## config.mk

```make
export PLATFORM = ihp-sg13g2
export DESIGN_NAME = vga_timing_gen
export DESIGN_NICKNAME = d
export VERILOG_FILES = /design/src/rtl/vga_timing_pkg.sv /design/src/rtl/vga_axis_counter.sv /design/src/rtl/vga_timing_gen.sv
export SDC_FILE = /design/constraint.sdc
export NUM_CORES = 1
export LEC_CHECK = 0
export ABC_AREA = 0
export BUFFER_PORTS_ARGS = -buffer_cell sg13g2_buf_2
export CAP_MARGIN = 20
export CORE_MARGIN = 35
export CORE_UTILIZATION = 50
export CTS_CLUSTER_SIZE = 7
export DETAILED_ROUTE_END_ITERATION = 6
export MAX_ROUTING_LAYER = Metal4
export PLACE_DENSITY = 0.74
export SLEW_MARGIN = 25
export SYNTH_ARGS = -nofsm -noshare
export SYNTH_HDL_FRONTEND = slang
export SYNTH_SLANG_ARGS = --single-unit
```

## constraint.sdc

```tcl
create_clock -name clk_pixel -period 3.1 [get_ports clk_pixel]
set_input_delay 0.155 -clock clk_pixel [delete_from_list [all_inputs] [get_ports clk_pixel]]
set_output_delay 0.155 -clock clk_pixel [all_outputs]
set_load 0.01 [all_outputs]
```

## src/rtl/vga_timing_pkg.sv

```systemverilog
// vga_timing_pkg
// Shared definitions for the raster timing generator:
//   - video_id_code_e : CEA format codes, the same values the pixel-clock stage uses
//   - vga_timing_t    : horizontal/vertical timing for one format plus sync polarity
//   - get_timing()    : format code -> timing record
//   - COLOUR_* / COLOUR_BARS : test-pattern bar colours, {r,g,b}, left to right
package vga_timing_pkg;

    typedef enum int {
        VIC_640X480P60      = 1,
        VIC_720X480P60_4_3  = 2,
        VIC_720X480P60_16_9 = 3,
        VIC_1280X720P60     = 4
    } video_id_code_e;

    typedef struct packed {
        int unsigned h_active;
        int unsigned h_fp;
        int unsigned h_sync;
        int unsigned h_bp;
        int unsigned v_active;
        int unsigned v_fp;
        int unsigned v_sync;
        int unsigned v_bp;
        logic        sync_pos;   // 1 = sync pulses are high
    } vga_timing_t;

    function automatic bit is_valid_code(int code);
        return (code >= int'(VIC_640X480P60)) && (code <= int'(VIC_1280X720P60));
    endfunction

    function automatic vga_timing_t get_timing(int code);
        vga_timing_t t;
        case (code)
            VIC_720X480P60_4_3,
            VIC_720X480P60_16_9: t = '{720, 16, 62, 60, 480, 9, 6, 30, 1'b0};
            VIC_1280X720P60:     t = '{1280, 110, 40, 220, 720, 5, 5, 20, 1'b1};
            default:             t = '{640, 16, 96, 48, 480, 10, 2, 33, 1'b0};
        endcase
        return t;
    endfunction

    localparam logic [23:0] COLOUR_WHITE   = 24'hFFFFFF;
    localparam logic [23:0] COLOUR_YELLOW  = 24'hFFFF00;
    localparam logic [23:0] COLOUR_CYAN    = 24'h00FFFF;
    localparam logic [23:0] COLOUR_GREEN   = 24'h00FF00;
    localparam logic [23:0] COLOUR_MAGENTA = 24'hFF00FF;
    localparam logic [23:0] COLOUR_RED     = 24'hFF0000;
    localparam logic [23:0] COLOUR_BLUE    = 24'h0000FF;
    localparam logic [23:0] COLOUR_BLACK   = 24'h000000;

    // Element 0 is the leftmost bar.
    localparam logic [7:0][23:0] COLOUR_BARS = {
        COLOUR_BLACK, COLOUR_BLUE, COLOUR_RED, COLOUR_MAGENTA,
        COLOUR_GREEN, COLOUR_CYAN, COLOUR_YELLOW, COLOUR_WHITE
    };

endpackage

```

## src/rtl/vga_axis_counter.sv

```systemverilog
// vga_axis_counter
// One raster axis: a wrapping position counter with registered active and
// sync flags decoded from the next count, so flags change on the same edge
// as the count.
//   clk_pixel : pixel clock
//   reset     : asynchronous, active-high; count parks at TOTAL-1
//   step      : advance one position this clock
//   count     : current position
//   active    : count < ACTIVE
//   sync      : sync pulse at POS_POL polarity
//   wrap      : combinational, high when this step takes count back to 0
module vga_axis_counter #(
    parameter int unsigned ACTIVE  = 640,
    parameter int unsigned FP      = 16,
    parameter int unsigned SYNC    = 96,
    parameter int unsigned BP      = 48,
    parameter logic        POS_POL = 1'b0,
    parameter int unsigned W       = 11
) (
    input  logic         clk_pixel,
    input  logic         reset,
    input  logic         step,
    output logic [W-1:0] count,
    output logic         active,
    output logic         sync,
    output logic         wrap
);

    localparam int unsigned TOTAL      = ACTIVE + FP + SYNC + BP;
    localparam int unsigned SYNC_START = ACTIVE + FP;
    localparam int unsigned SYNC_END   = SYNC_START + SYNC;

    logic [W-1:0] next;

    assign wrap = step && (count == W'(TOTAL - 1));

    always_comb begin
        next = count;
        if (wrap)
            next = '0;
        else if (step)
            next = count + 1'b1;
    end

    always_ff @(posedge clk_pixel or posedge reset) begin
        if (reset) begin
            count  <= W'(TOTAL - 1);
            active <= 1'b0;
            sync   <= ~POS_POL;
        end else begin
            count  <= next;
            active <= (next < W'(ACTIVE));
            sync   <= ((next >= W'(SYNC_START)) && (next < W'(SYNC_END))) ? POS_POL : ~POS_POL;
        end
    end

endmodule

```

## src/rtl/vga_timing_gen.sv

```systemverilog
// vga_timing_gen
// Raster timing generator for the CEA formats selected by VIDEO_ID_CODE
// (1 = 640x480p60, 2/3 = 720x480p60, 4 = 1280x720p60).
//   clk_pixel   : pixel clock from the clock stage
//   reset       : asynchronous, active-high
//   enable      : advance the raster (tie to MMCM locked)
//   cx, cy      : current position
//   hsync/vsync : sync at format polarity
//   de          : active-video enable
//   line_start  : pulse at cx==0
//   frame_start : pulse at cx==0, cy==0
//   rgb         : colour-bar test pattern, only with VGA_TIMING_TEST_PATTERN_EN
module vga_timing_gen
    import vga_timing_pkg::*;
#(
    parameter int VIDEO_ID_CODE = 4,
    parameter int CX_W          = 11,
    parameter int CY_W          = 10
) (
    input  logic            clk_pixel,
    input  logic            reset,
    input  logic            enable,
    output logic [CX_W-1:0] cx,
    output logic [CY_W-1:0] cy,
    output logic            hsync,
    output logic            vsync,
    output logic            de,
    output logic            line_start,
    output logic            frame_start
`ifdef VGA_TIMING_TEST_PATTERN_EN
    ,
    output logic [23:0]     rgb
`endif
);

    localparam vga_timing_t T = get_timing(VIDEO_ID_CODE);

    if (!is_valid_code(VIDEO_ID_CODE)) begin : g_bad_code
        $error("vga_timing_gen: unsupported VIDEO_ID_CODE %0d", VIDEO_ID_CODE);
    end

    logic h_active, v_active, h_wrap, v_wrap, en_q;

    vga_axis_counter #(
        .ACTIVE (T.h_active), .FP(T.h_fp), .SYNC(T.h_sync), .BP(T.h_bp),
        .POS_POL(T.sync_pos), .W(CX_W)
    ) u_h_axis (
        .clk_pixel(clk_pixel), .reset(reset), .step(enable),
        .count(cx), .active(h_active), .sync(hsync), .wrap(h_wrap)
    );

    // The vertical axis steps only on horizontal wrap, so vsync edges land on cx==0.
    vga_axis_counter #(
        .ACTIVE (T.v_active), .FP(T.v_fp), .SYNC(T.v_sync), .BP(T.v_bp),
        .POS_POL(T.sync_pos), .W(CY_W)
    ) u_v_axis (
        .clk_pixel(clk_pixel), .reset(reset), .step(h_wrap),
        .count(cy), .active(v_active), .sync(vsync), .wrap(v_wrap)
    );

    // Wrap is asserted on the edge that lands on position 0, so registering it
    // gives pulses aligned with cx==0. en_q gates de off after a disabled edge.
    always_ff @(posedge clk_pixel or posedge reset) begin
        if (reset) begin
            en_q        <= 1'b0;
            line_start  <= 1'b0;
            frame_start <= 1'b0;
        end else begin
            en_q        <= enable;
            line_start  <= h_wrap;
            frame_start <= v_wrap;
        end
    end

    // All three terms are flops updated on the same edge as cx/cy.
    assign de = h_active & v_active & en_q;

`ifdef VGA_TIMING_TEST_PATTERN_EN
    localparam int unsigned BAR_W = T.h_active / 8;

    logic [CX_W-1:0] h_next;
    logic [CY_W-1:0] v_next;
    logic [2:0]      bar_idx;

    // Next position, so the registered colour lines up with the counters.
    always_comb begin
        h_next = cx;
        if (h_wrap)
            h_next = '0;
        else if (enable)
            h_next = cx + 1'b1;
        v_next = cy;
        if (v_wrap)
            v_next = '0;
        else if (h_wrap)
            v_next = cy + 1'b1;
        bar_idx = 3'(h_next / CX_W'(BAR_W));
    end

    always_ff @(posedge clk_pixel or posedge reset) begin
        if (reset)
            rgb <= '0;
        else if (enable && (h_next < CX_W'(T.h_active)) && (v_next < CY_W'(T.v_active)))
            rgb <= COLOUR_BARS[bar_idx];
        else
            rgb <= '0;
    end
`endif

endmodule

```

# --- Word level (Yosys, flattened, before mapping) ---
# Cells that the tools add are included.
word_totals:
  register_bits: 28
  inputBits: 3
  out_inout_bits: 26
  elab_cells: 31
classes:
  add_sub_neg: 2
  order_cmp: 6
  n_eq_ne: 2
  n_mux: 6
  bitwise: 2
  n_reduce_logical: 4
ops:
  columns: ["op", "count"]
  rows:
  - ["11-bit less-than comparator, second input constant", 2]
  - ["11-bit 2-to-1 mux", 2]
  - ["10-bit less-than comparator, second input constant", 2]
  - ["10-bit 2-to-1 mux", 2]
  - ["11-bit by 1-bit adder with 11-bit output, second input constant", 1]
  - ["11-bit == test, second input constant", 1]
  - ["11-bit >= comparator, second input constant", 1]
  - ["10-bit by 1-bit adder with 10-bit output, second input constant", 1]
  - ["10-bit == test, second input constant", 1]
  - ["10-bit >= comparator, second input constant", 1]
  - ["1-bit logical AND", 4]
  - ["1-bit bitwise AND", 2]
  - ["1-bit 2-to-1 mux", 2]

# --- Depth between registers and ports, before layout ---
# Gate-level depths: netlist of run 1.
depth:
  word_depth: 7
  ltp_mapped: 6
  ltp_nobuf: 6

# --- By module ---
# Synthesis of run 1 repeated with hierarchy kept, for this count alone.
hier_totals:
  cells_unflattened: 155
  hier_area_um2: 2627.2
by_module_without_submodules:
  columns: ["mod", "instances", "cells_each", "area_per_inst_um2", "seq_area_each_um2"]
  rows:
  - ["vga_axis_counter (u_h_axis)", 1, 74, 1255.5, 636.9]
  - ["vga_axis_counter (u_v_axis)", 1, 76, 1206.6, 587.9]
  - ["vga_timing_gen", 1, 5, 165.1, 147.0]

# --- Worst setup path before layout of run 1 ---
# Ideal clock, no wire load.
synth_timing:
  path_type: "register -> register"
  from: "register u_v_axis.count[1]"
  to: "register u_v_axis.active"
  setup_time_ns: 0.128
  arrival_time_ns: 1.102
  t_required_ns: 2.972
  slack_ns: 1.870
  path_stages_with_launch: 7
  n_path_buf: 1
  synth_period_minus_slack_ns: 1.230
  path_cell_list: "dfrbpq_1 -> buf_8 -> nor2b_2 -> nand3_1 -> nor4_2 -> mux2_1 -> o21ai_1"
synth_between:
  elab_chain_len: 4
  word_cells_on_any_way: 6
  cone_classes: "1 x add/sub; 1 x order compare; 1 x eq/ne; 2 x mux; 1 x reduce/logical"
synth_rtl:
  columns: ["element", "line_no", "rtl"]
  rows:
  - ["start, declared", "vga_axis_counter.sv:23", "output logic [W-1:0] count,"]
  - ["start signal, assigned", "vga_axis_counter.sv:47", "count <= W'(TOTAL - 1);"]
  - ["start signal, assigned", "vga_axis_counter.sv:51", "count <= next;"]
  - ["10-bit by 1-bit adder with 10-bit output or 10-bit == test (tied branches)", "vga_axis_counter.sv:42, vga_axis_counter.sv:35", null]
  - ["10-bit 2-to-1 mux or 1-bit logical AND (tied branches)", "vga_axis_counter.sv:41, vga_axis_counter.sv:35", null]
  - ["10-bit 2-to-1 mux *", "vga_axis_counter.sv:39", "if (wrap)"]
  - ["10-bit less-than comparator *", "vga_axis_counter.sv:52", "active <= (next < W'(ACTIVE));"]
  - ["end signal, assigned", "vga_axis_counter.sv:52", null]
  - ["end, declared", "vga_axis_counter.sv:24", "output logic active,"]
# Mark *: on every way between the ends. The rest lies on a longest branch, timed or not.

# --- Final worst setup path of run 1 ---
layout_timing:
  from: "register u_h_axis.count[9]"
  to: "register u_v_axis.sync"
layout_between:
  elab_chain_len: 7
  word_cells_on_any_way: 9
  cone_classes: "2 x order compare; 1 x eq/ne; 3 x mux; 3 x reduce/logical"
layout_rtl:
  columns: ["element", "line_no", "rtl"]
  rows:
  - ["start, declared", "vga_axis_counter.sv:23", null]
  - ["start signal, assigned", "vga_axis_counter.sv:47", null]
  - ["start signal, assigned", "vga_axis_counter.sv:51", null]
  - ["11-bit == test *", "vga_axis_counter.sv:35", "assign wrap = step && (count == W'(TOTAL - 1));"]
  - ["1-bit logical AND *", "vga_axis_counter.sv:35", null]
  - ["10-bit 2-to-1 mux or 1-bit logical AND (tied branches)", "vga_axis_counter.sv:41, vga_axis_counter.sv:35", null]
  - ["10-bit 2-to-1 mux *", "vga_axis_counter.sv:39", null]
  - ["10-bit >= comparator or 10-bit less-than comparator (tied branches)", "vga_axis_counter.sv:53", "sync <= ((next >= W'(SYNC_START)) && (next < W'(SYNC_END))) ? POS_POL : ~POS_POL;"]
  - ["1-bit logical AND *", "vga_axis_counter.sv:53", null]
  - ["1-bit 2-to-1 mux *", "vga_axis_counter.sv:53", null]
  - ["end signal, assigned", "vga_axis_counter.sv:49", "sync <= ~POS_POL;"]
  - ["end signal, assigned", "vga_axis_counter.sv:53", null]
  - ["end, declared", "vga_axis_counter.sv:25", "output logic sync,"]
# Marks and branches as above.

==> results of run 1 <==
==> cells by family after synthesis <==
family                 Yosys count  synth area share
AO/OA/AOI/OAI                   19           0.06764
XOR/XNOR                        11           0.05836
buffers and inverters           19           0.04775
flip-flops                      28            0.5013
multiplexers                     3           0.01989
AND/OR/NAND/NOR                 81            0.3050
==> area by class of cell <==
cell class / instances / area share
Multi-Input combinational cell: 114 / 0.4036
Clock buffer: 5 / 0.02374
Sequential cell: 28 / 0.4487
Inverter: 16 / 0.02908
Timing Repair Buffer: 33 / 0.09496
==> routing by layer <==
| metal | routed length (um) | vias to the layer above |
|---|---|---|
| Metal1 | - | 658 |
| Metal2 | 2872 | 579 |
| Metal3 | 2421 | 44 |
| Metal4 | 180 | 0 |
| Metal5 | 0 | - |
==> state kept, by name, indices dropped and copies added (netlist names) <==
register         count
u_h_axis.sync        1
line_start           1
frame_start          1
en_q                 1
u_v_axis.count      10
u_v_axis.active      1
u_h_axis.active      1
u_h_axis.count      11
u_v_axis.sync        1
==> Yosys cell counts <==
library cell and n:
nand2b_1 3, nor2b_2 2, a221oi_1 1, inv_2 1, nor4_1 3, nor2b_1 1
nand4_1 4, or3_2 1, and2_1 2, xnor2_1 8, nor3_1 7, nor4_2 4
and4_1 2, dfrbpq_1 28, xor2_1 3, a21o_1 2, or3_1 3, nand2_1 14
mux2_1 3, or2_1 3, buf_8 1, nor2_1 12, nand3b_1 6, and3_1 3
inv_1 15, or4_1 3, buf_2 2, a21oi_1 5, o21ai_1 11, nand3_1 8
==> worst min path at each step <==
stage | start | end | cells after the start
after floorplan | enable | en_q | 0
after global placement | enable | en_q | 1
after detailed placement | enable | en_q | 1
after CTS | enable | en_q | 1
after global routing | enable | en_q | 1
final | enable | en_q | 1
==> where the power goes <==
part           total [mW]  switching (mW)  internal, mW
clock               0.134          0.0746        0.0597
combinational       0.155          0.0815        0.0731
sequential          0.599          0.0534         0.546
total               0.888           0.209         0.679
==> worst max-delay path, delay by kind of cell, from the launching register on <==
| kind | cells | cell delay, ps |
|---|---|---|
| compound gates | 1 | 50 |
| flops | 1 | 250 |
| simple gates | 4 | 1150 |
==> flow_summary.ini, run 1 <==
[outcome]
outcome = completed

[critical_path]
crit_path_top_delay_cell = nand4_1
r2r_end = u_v_axis.sync
cp-startpoint = u_h_axis.count[9]
arrival_ps = 1660
crit_fanout = 8
startpoint_type = flip-flop
cpPeakStageDelay_ps = 480
crit_chain = nor4_2 -> nand4_1 -> or4_1 -> o21ai_1 -> and4_1
r2r_slack_ps = 1530
worstReg2RegStart = u_h_axis.count[9]
crit_type = flip-flop to flip-flop
crit_path_end = u_v_axis.sync
endpoint_kind = flip-flop
crit_required_ps = 3180
r2r_cells = 5

[placed_design]
pre_cts_ws_ps = 1578
hpwl_um = 4401
place_inst = 191
portBuffers = 28
gp_congestion = 0.6373
place_area_um2 = 2985

[min_path]
hold_class = input port to flip-flop

[die]
num_tap_cells = 0
rows = 18
initial_core_util = 0.5440
ios = 29
die_area_um2 = 20730
chipHeight_um = 144.0
die_w_um = 144.0
core_um2 = 5030

[synthesis]
synth_seq_cells = 28
syn-cell-area_um2 = 2736
yosysTopAreaCell = dfrbpq_1
synth_top_cell_area_share = 0.5013
synth.distinct_cells = 30
syn_inst = 161
yosysWarnings = 1
synth_area_leaders = dfrbpq_1 (50%), xnor2_1 (4.2%), nand2_1 (3.7%)
synth_area_per_cell_um2 = 16.99
yosysSeqAreaShare = 0.5013
synth_nets = 164

[sta]
maxSlewViolCount = 0
rsz0062_at_grt = false
tightest_slew_ps = 512.0
max_freq_mhz = 636.1
post-route-min-period_ps = 1572
skew_ps = 7.781
drv_fanout = 0
tns_ps = 0
period_share = 0.5071
hold-worst-slack_ps = 61.01
hold_viol = 0
setup_slack_ps = 1528
finalSetupViolations = 0
slew_headroom = 0.7958

[finish]
drive_above_1_share = 0.2092
area_delta_synth_final_pct = 11.74
diodes = 0
final_nets = 201
utilization = 0.6079
final_cell_mix = dfrbpq_1 (28), buf_2 (28), inv_1 (15), nand2_1 (14), nor2_1 (12)
multi_input_area_um2 = 1234
fill_cells = 268
regArea_um2 = 1372
final_cells = 196
postLayoutCellArea_um2 = 3057

[clock_network]
postCtsSetupBuffers = 0
numCtsBuffers = 5
clk_pin_slew_ps = 50
cts_resized = 0
cts_tree = done
clk_latency_ps = 200
ctsHoldBuffers = 0
cts_root_buf = buf_4
clock-sinks = 28
cts-htree-levels = 2
cts_buffer_depth = 2

[flow_run]
maxCapViolations = 0

[global_routing]
overflow = 0
grt_busiest_layer = Metal2
use_metal4 = 0
grt_util_metal2 = 0.09143
antenna_found_initial = 0
grt_max_degree = 9
grt_pass1_wl_um = 8438
grtUsageTotal = 0.05110
metal3_usage = 0.05959
grt_pass1_vias = 1262

[detailed_routing]
first_pass_iters = 4
routed_via_density = 6.536
drtAntennaViolNets = 0
wl_um = 5475
avgRoutedWirePerCell_um = 27.93
drt_iter0_drc = 74
via_count = 1281
drc = 0

[power_and_ir_drop]
leakage_nw = 137.3
power_density_nw_per_um2 = 290.6
p_total_uw = 888.3
peakVddDrop_mv = 1.637
Note: power is estimated with default switching activity, not from simulation.
==> inputs of run 2 (changes only) <==
ABC_AREA = 1   (was 0)
PLACE_DENSITY = 0.77   (was 0.74)
clock period = 1.39 ns   (was 3.1 ns; I/O delays follow)
==> run 2 against run 1 <==
Against the previous run: final cell count up 21%; sequential power rose by 130%; combinational power grew to 3.2 times the previous value; register-to-register slack worse by 1500 ps; clock-buffer cell count is the same; synthesized area is 1.9% lower; first-iteration DRC count is 4.1% higher; non-clock buffer count up 14; sequential cell count stayed put; via count grew 7.1%; clock skew decreased by 3.6 ps.
==> flow_summary.ini, run 2 <==
[finish]
postLayoutCellArea_um2 = 3206
final_common_cell = nand2_1
reg.largest.list = u_h_axis.count x11, u_v_axis.count x10
final_nets = 242
diodes = 0
fill_cells = 244
regArea_um2 = 1381
multi_input_area_um2 = 1168
drive_above_1_share = 0.2827
area_delta_synth_final_pct = 19.47
largest_reg_flops = 11
top_register = u_h_axis.count
final_cell_mix = nand2_1 (33), inv_1 (30), buf_2 (29), dfrbpq_1 (23), nor2_1 (22)

[synthesis]
synth.distinct_cells = 20
synth_most_common_cell = nand2_1
synth_nets = 188
synth_area_leaders = dfrbpq_1 (51%), nand2_1 (9.2%), nor2_1 (6.5%)
syn-cell-area_um2 = 2683
synth_area_per_cell_um2 = 14.51
synth_top_cell_area_share = 0.5112
synth_flop_cell = dfrbpq_1
ys_top_cells_by_count = nand2_1 (34), inv_1 (30), dfrbpq_1 (28), nor2_1 (24), nand3_1 (16)
yosysWarnings = 1
syn_inst = 185
synth_seq_cells = 28
yosysTopAreaCell = dfrbpq_1
yosysSeqAreaShare = 0.5112

[clock_network]
clk_pin_slew_ps = 50
clk_latency_ps = 190
cts_buffer_depth = 2
cts_tree = done
clock-sinks = 28
cts_root_buf = buf_4
numCtsBuffers = 5
cts-htree-levels = 2

[detailed_routing]
drc = 0
routed_via_density = 5.789
wl_um = 5655
avgRoutedWirePerCell_um = 23.86
drtAntennaViolNets = 0
drt_iter0_drc = 77
via_count = 1372
first_pass_iters = 4

[global_routing]
grt_pass1_vias = 1253
antenna_found_initial = 0
grt_max_degree = 9
grtUsageTotal = 0.04945
grt_pass1_wl_um = 8049
overflow = 0

[critical_path]
startpoint_type = flip-flop
cpPeakStageDelay_ps = 210
crit_fanout = 3
endpoint_kind = flip-flop
crit_chain = nor2_1 -> nor2b_1 -> nand3_1 -> nor3_2 -> nand3_1 -> nand2_1 -> nand2_1 -> nor3_2 -> nor2b_1
crit_required_ps = 1460
crit_path_top_delay_cell = dfrbpq_1
arrival_ps = 1440
crit_buf_inv = 0
critPathTopFamily = simple AND/OR/NAND/NOR gates
crit_type = flip-flop to flip-flop

[sta]
post-route-min-period_ps = 1372
max_freq_mhz = 728.8
period_share = 0.9871
tightest_slew_ps = 216.0
hold-worst-slack_ps = 58.41
finalSetupViolations = 0
maxSlewViolCount = 0
slew_headroom = 0.9139
setup_slack_ps = 17.94
skew_ps = 4.132
hold_viol = 0
tns_ps = 0
drv_fanout = 0
rsz0062_at_grt = true

[placed_design]
hpwl_um = 4421
pre_cts_ws_ps = 0.1505
gp_congestion = 0.6233
place_area_um2 = 2981
portBuffers = 28

[power_and_ir_drop]
peakVddDrop_mv = 4.970
pwr-share-comb = 0.233
clockPowerShare = 0.137
leakage_nw = 127.6
power.share.sequential = 0.631
p_int_mw = 1.582
p_switching_uw = 564.7
p_total_mw = 2.147
power_density_nw_per_um2 = 669.6
switching_share = 0.2630

[die]
num_tap_cells = 0
initial_core_util = 0.5406
rows = 18
chipHeight_um = 143.3
die_w_um = 143.3
core_um2 = 4964
die_area_um2 = 20520
ios = 29

[flow_run]
maxCapViolations = 0

[min_path]
hold_class = input port to flip-flop

[outcome]
outcome = completed
run 2: cell count changes in the layout (fill, tap and decap cells not counted), moves of 8 or more:
cell / change
buf_1: +12
inv_1: +15
nand2_1: +19
nand2_2: +8
nand3_1: +8
nor2_1: +10
nor2_2: +11
o21ai_1: -8
run 2: metal layers:
metal | global-route usage | routed length (um) | vias up
Metal3 | 0.06085 | 2567 | 70
Metal2 | 0.08448 | 2749 | 605
Metal1 | - | - | 697
Metal5 | - | 0 | -
Metal4 | 0 | 338 | 0
run 2: area by class of cell:
cell class / count / area share
sequential: 28 / 0.4307
inverter: 32 / 0.05659
timing repair buffer: 47 / 0.1256
clock buffer: 5 / 0.02264
multi-input combinational: 125 / 0.3645
run 2: repair_timing:
item	4_1_cts	5_1_grt
pin swaps	1	9
gates resized for setup	1	12
hold buffers	0	1
endpoints found under the hold margin	0	1
endpoints found under the setup margin	1	5
setup buffers	1	11
run 2: worst paths after layout:
kind	slack, ps	cells after the start	endpoint	start
min reg2reg	290	1	u_h_axis.count[0]	u_h_axis.count[0]
min	60	2	u_h_axis.count[0]	enable
max reg2reg	20	9	u_v_axis.sync	u_v_axis.count[3]
min in group asynchronous	210	2	u_h_axis.count[9]	reset
max	20	9	u_v_axis.sync	u_v_axis.count[3]
max in group asynchronous	900	3	u_v_axis.count[6]	reset
run 2: per-stage QoR:
step	instances	utilization
floorplan	185	-
global placement	219	0.6005
detailed placement	219	0.6005
CTS	225	0.6181
global route	237	0.6458
finish	237	0.6458
run 2: worst reg2reg max path: stages (launching register included):
cell	delay [ps]
dfrbpq_1	210
nor2_1	90
nor2b_1	150
nand3_1	160
nor3_2	90
nand3_1	150
nand2_1	80
nand2_1	90
nor3_2	100
nor2b_1	110
run 2: cell families (layout without fill, tap and decap cells):
logic type      Yosys count  in the layout  synth area share
compound gates            7              7           0.02366
xor+xnor                  8              8           0.04327
buf+inv                  32             84           0.06761
flops                    28             28            0.5112
simple gates            110            110            0.3543
run 2: power by group through the flow:
stage | registers, mW | logic (mW) | clock network, mW
after detailed placement | 1.35 | 0.468 | 0
after global routing | 1.36 | 0.561 | 0.327
after floorplan | 1.34 | 0.274 | 0
final | 1.35 | 0.499 | 0.293
after global placement | 1.34 | 0.457 | 0
after CTS | 1.34 | 0.472 | 0.303
==> inputs of run 3 (changes only) <==
CELL_PAD_IN_SITES_DETAIL_PLACEMENT = 1   (was not set)
CELL_PAD_IN_SITES_GLOBAL_PLACEMENT = 1   (was not set)
CORE_UTILIZATION = 39   (was 50)
PLACE_DENSITY = not set   (was 0.77)
PLACE_DENSITY_LB_ADDON = 0.1   (was not set)
==> run 3 against run 2 <==
Against the previous run: final cell count rose by 4.2%; critical path depth rose by 3; non-clock buffer count rose by 10; largest cell class unchanged; fmax rose by 1.4%; routed wire length rose by 10%; highest routed layer unchanged; largest power group unchanged; worst hold slack got worse by 4.1 ps; sequential cell count did not move; final area rose by 3.2%.
==> flow_summary.ini, run 3 (synthesis gave the netlist of run 2 again) <==
[outcome]
outcome = completed

[finish]
final_cell_mix = inv_1 (30), nand2_1 (30), buf_2 (28), buf_1 (28), dfrbpq_1 (21)
drive_above_1_share = 0.3077
diodes = 0
final_nets = 252
fill_cells = 496
postLayoutCellArea_um2 = 3309
largest_reg_flops = 11
reg.largest.list = u_h_axis.count x11, u_v_axis.count x10
utilization = 0.5050
multi_input_area_um2 = 1198
area_delta_synth_final_pct = 23.33
regArea_um2 = 1384
top_register = u_h_axis.count

[die]
num_tap_cells = 0
chipHeight_um = 153.0
ios = 29
core_um2 = 6554
initial_core_util = 0.4095
die_w_um = 153.0
die_area_um2 = 23390
rows = 21

[critical_path]
crit_chain = nor2_2 -> nand2_2 -> nor2_2 -> nand2_2 -> nor2_2 -> nand2_2 -> nor2_2 -> nand3_1 -> xnor2_1 -> nand2_2 -> nor2_2 -> nor2_2
endpoint_kind = flip-flop
cp-startpoint = u_h_axis.count[0]
cpPeakStageDelay_ps = 200
arrival_ps = 1440
r2r_end = u_h_axis.active
crit_path_end = u_h_axis.active
crit_type = flip-flop to flip-flop
r2r_cells = 12
timing.critical_path.mode_cell = nor2_2
r2r_slack_ps = 40
crit_path_top_delay_cell = dfrbpq_2
crit_required_ps = 1480
crit_fanout = 3
worstReg2RegStart = u_h_axis.count[0]
startpoint_type = flip-flop

[detailed_routing]
via_count = 1331
avgRoutedWirePerCell_um = 25.26
metal4_length_um = 45
drt_iter0_drc = 100
wl_um = 6240
routed_via_density = 5.389
wl_metal2_um = 3299
first_pass_iters = 4
drc = 0
route.metal3.wl_um = 2894
drtAntennaViolNets = 0

[sta]
drv_fanout = 0
post-route-min-period_ps = 1353
finalSetupViolations = 0
tns_ps = 0
setup_slack_ps = 36.89
slew_headroom = 0.9043
max_freq_mhz = 739.0
maxSlewViolCount = 0
period_share = 0.9735
tightest_slew_ps = 240.0
rsz0062_at_grt = true
skew_ps = 6.056
hold_viol = 0

[power_and_ir_drop]
power_density_nw_per_um2 = 663.4
peakVddDrop_mv = 7.797
leakage_nw = 189.9
switching_share = 0.2637
power.share.sequential = 0.616
p_int_mw = 1.616
clockPowerShare = 0.136
p_switching_uw = 579.0
pwr-share-comb = 0.248
p_total_mw = 2.195

[clock_network]
clk_pin_slew_ps = 50
numCtsBuffers = 5
clk_latency_ps = 200
cts_buffer_depth = 2
cts_tree = done
cts_root_buf = buf_4
cts-htree-levels = 2
clock-sinks = 28

[placed_design]
place_area_um2 = 3046
gp_congestion = 0.6264
portBuffers = 28
pre_cts_ws_ps = -24.61
hpwl_um = 5115

[min_path]
hold_class = input port to flip-flop

[global_routing]
antenna_found_initial = 0
grt_pass1_wl_um = 9266
grt_max_degree = 9
grt_pass1_vias = 1467
overflow = 0
grtUsageTotal = 0.04820

[flow_run]
maxCapViolations = 0
-- run 3: layer usage --
metal,vias up,GRT usage,part of all wire
Metal3,8,0.06367,0.46
Metal4,0,0,0.0072
Metal2,604,0.07694,0.53
Metal1,719,-,-
Metal5,-,-,0
-- run 3: timing repair --
action | CTS | global route
pin swaps | 4 | 11
hold endpoints to repair | 1 | 0
endpoints found under the setup margin | 3 | 6
gates resized for setup | 2 | 20
setup buffers | 4 | 9
hold buffers | 1 | 0
-- run 3: per-stage QoR --
stage | cells | hold slack [ps]
after floorplan | 185 | 101.7
after global placement | 228 | 199.9
after detailed placement | 228 | 203.5
after CTS | 238 | 41.00
after global routing | 247 | 46.15
final | 247 | 54.28
-- run 3: worst max-delay path, delay by kind of cell (launching register included) --
| family | cells | cell delay [ps] |
|---|---|---|
| flip-flops | 1 | 200 |
| AND/OR/NAND/NOR | 11 | 910 |
| XOR/XNOR | 1 | 140 |
-- run 3: cell type report --
type | count | area share
Multi-Input combinational cell | 125 | 0.3618
Clock buffer | 5 | 0.02193
Sequential cell | 28 | 0.4183
Timing Repair Buffer | 57 | 0.1431
Inverter | 32 | 0.05482
-- run 3: worst min path at each step --
| stage | depth (start not counted) | startpoint | endpoint | slack, ps |
|---|---|---|---|---|
| final | 2 | enable | u_h_axis.count[0] | 50 |
| after CTS | 2 | enable | u_h_axis.count[0] | 40 |
| after global routing | 2 | enable | u_h_axis.count[0] | 50 |
| after floorplan | 0 | enable | en_q | 100 |
| after global placement | 1 | enable | en_q | 200 |
| after detailed placement | 1 | enable | en_q | 200 |
-- run 3: power groups by stage --
stage / Sequential (mW) / Combinational [mW] / Clock, mW
2_1_floorplan: 1.34 / 0.274 / 0
3_3_place_gp: 1.34 / 0.495 / 0
3_5_place_dp: 1.35 / 0.510 / 0
4_1_cts: 1.34 / 0.517 / 0.302
5_1_grt: 1.37 / 0.618 / 0.330
6_report: 1.35 / 0.544 / 0.298
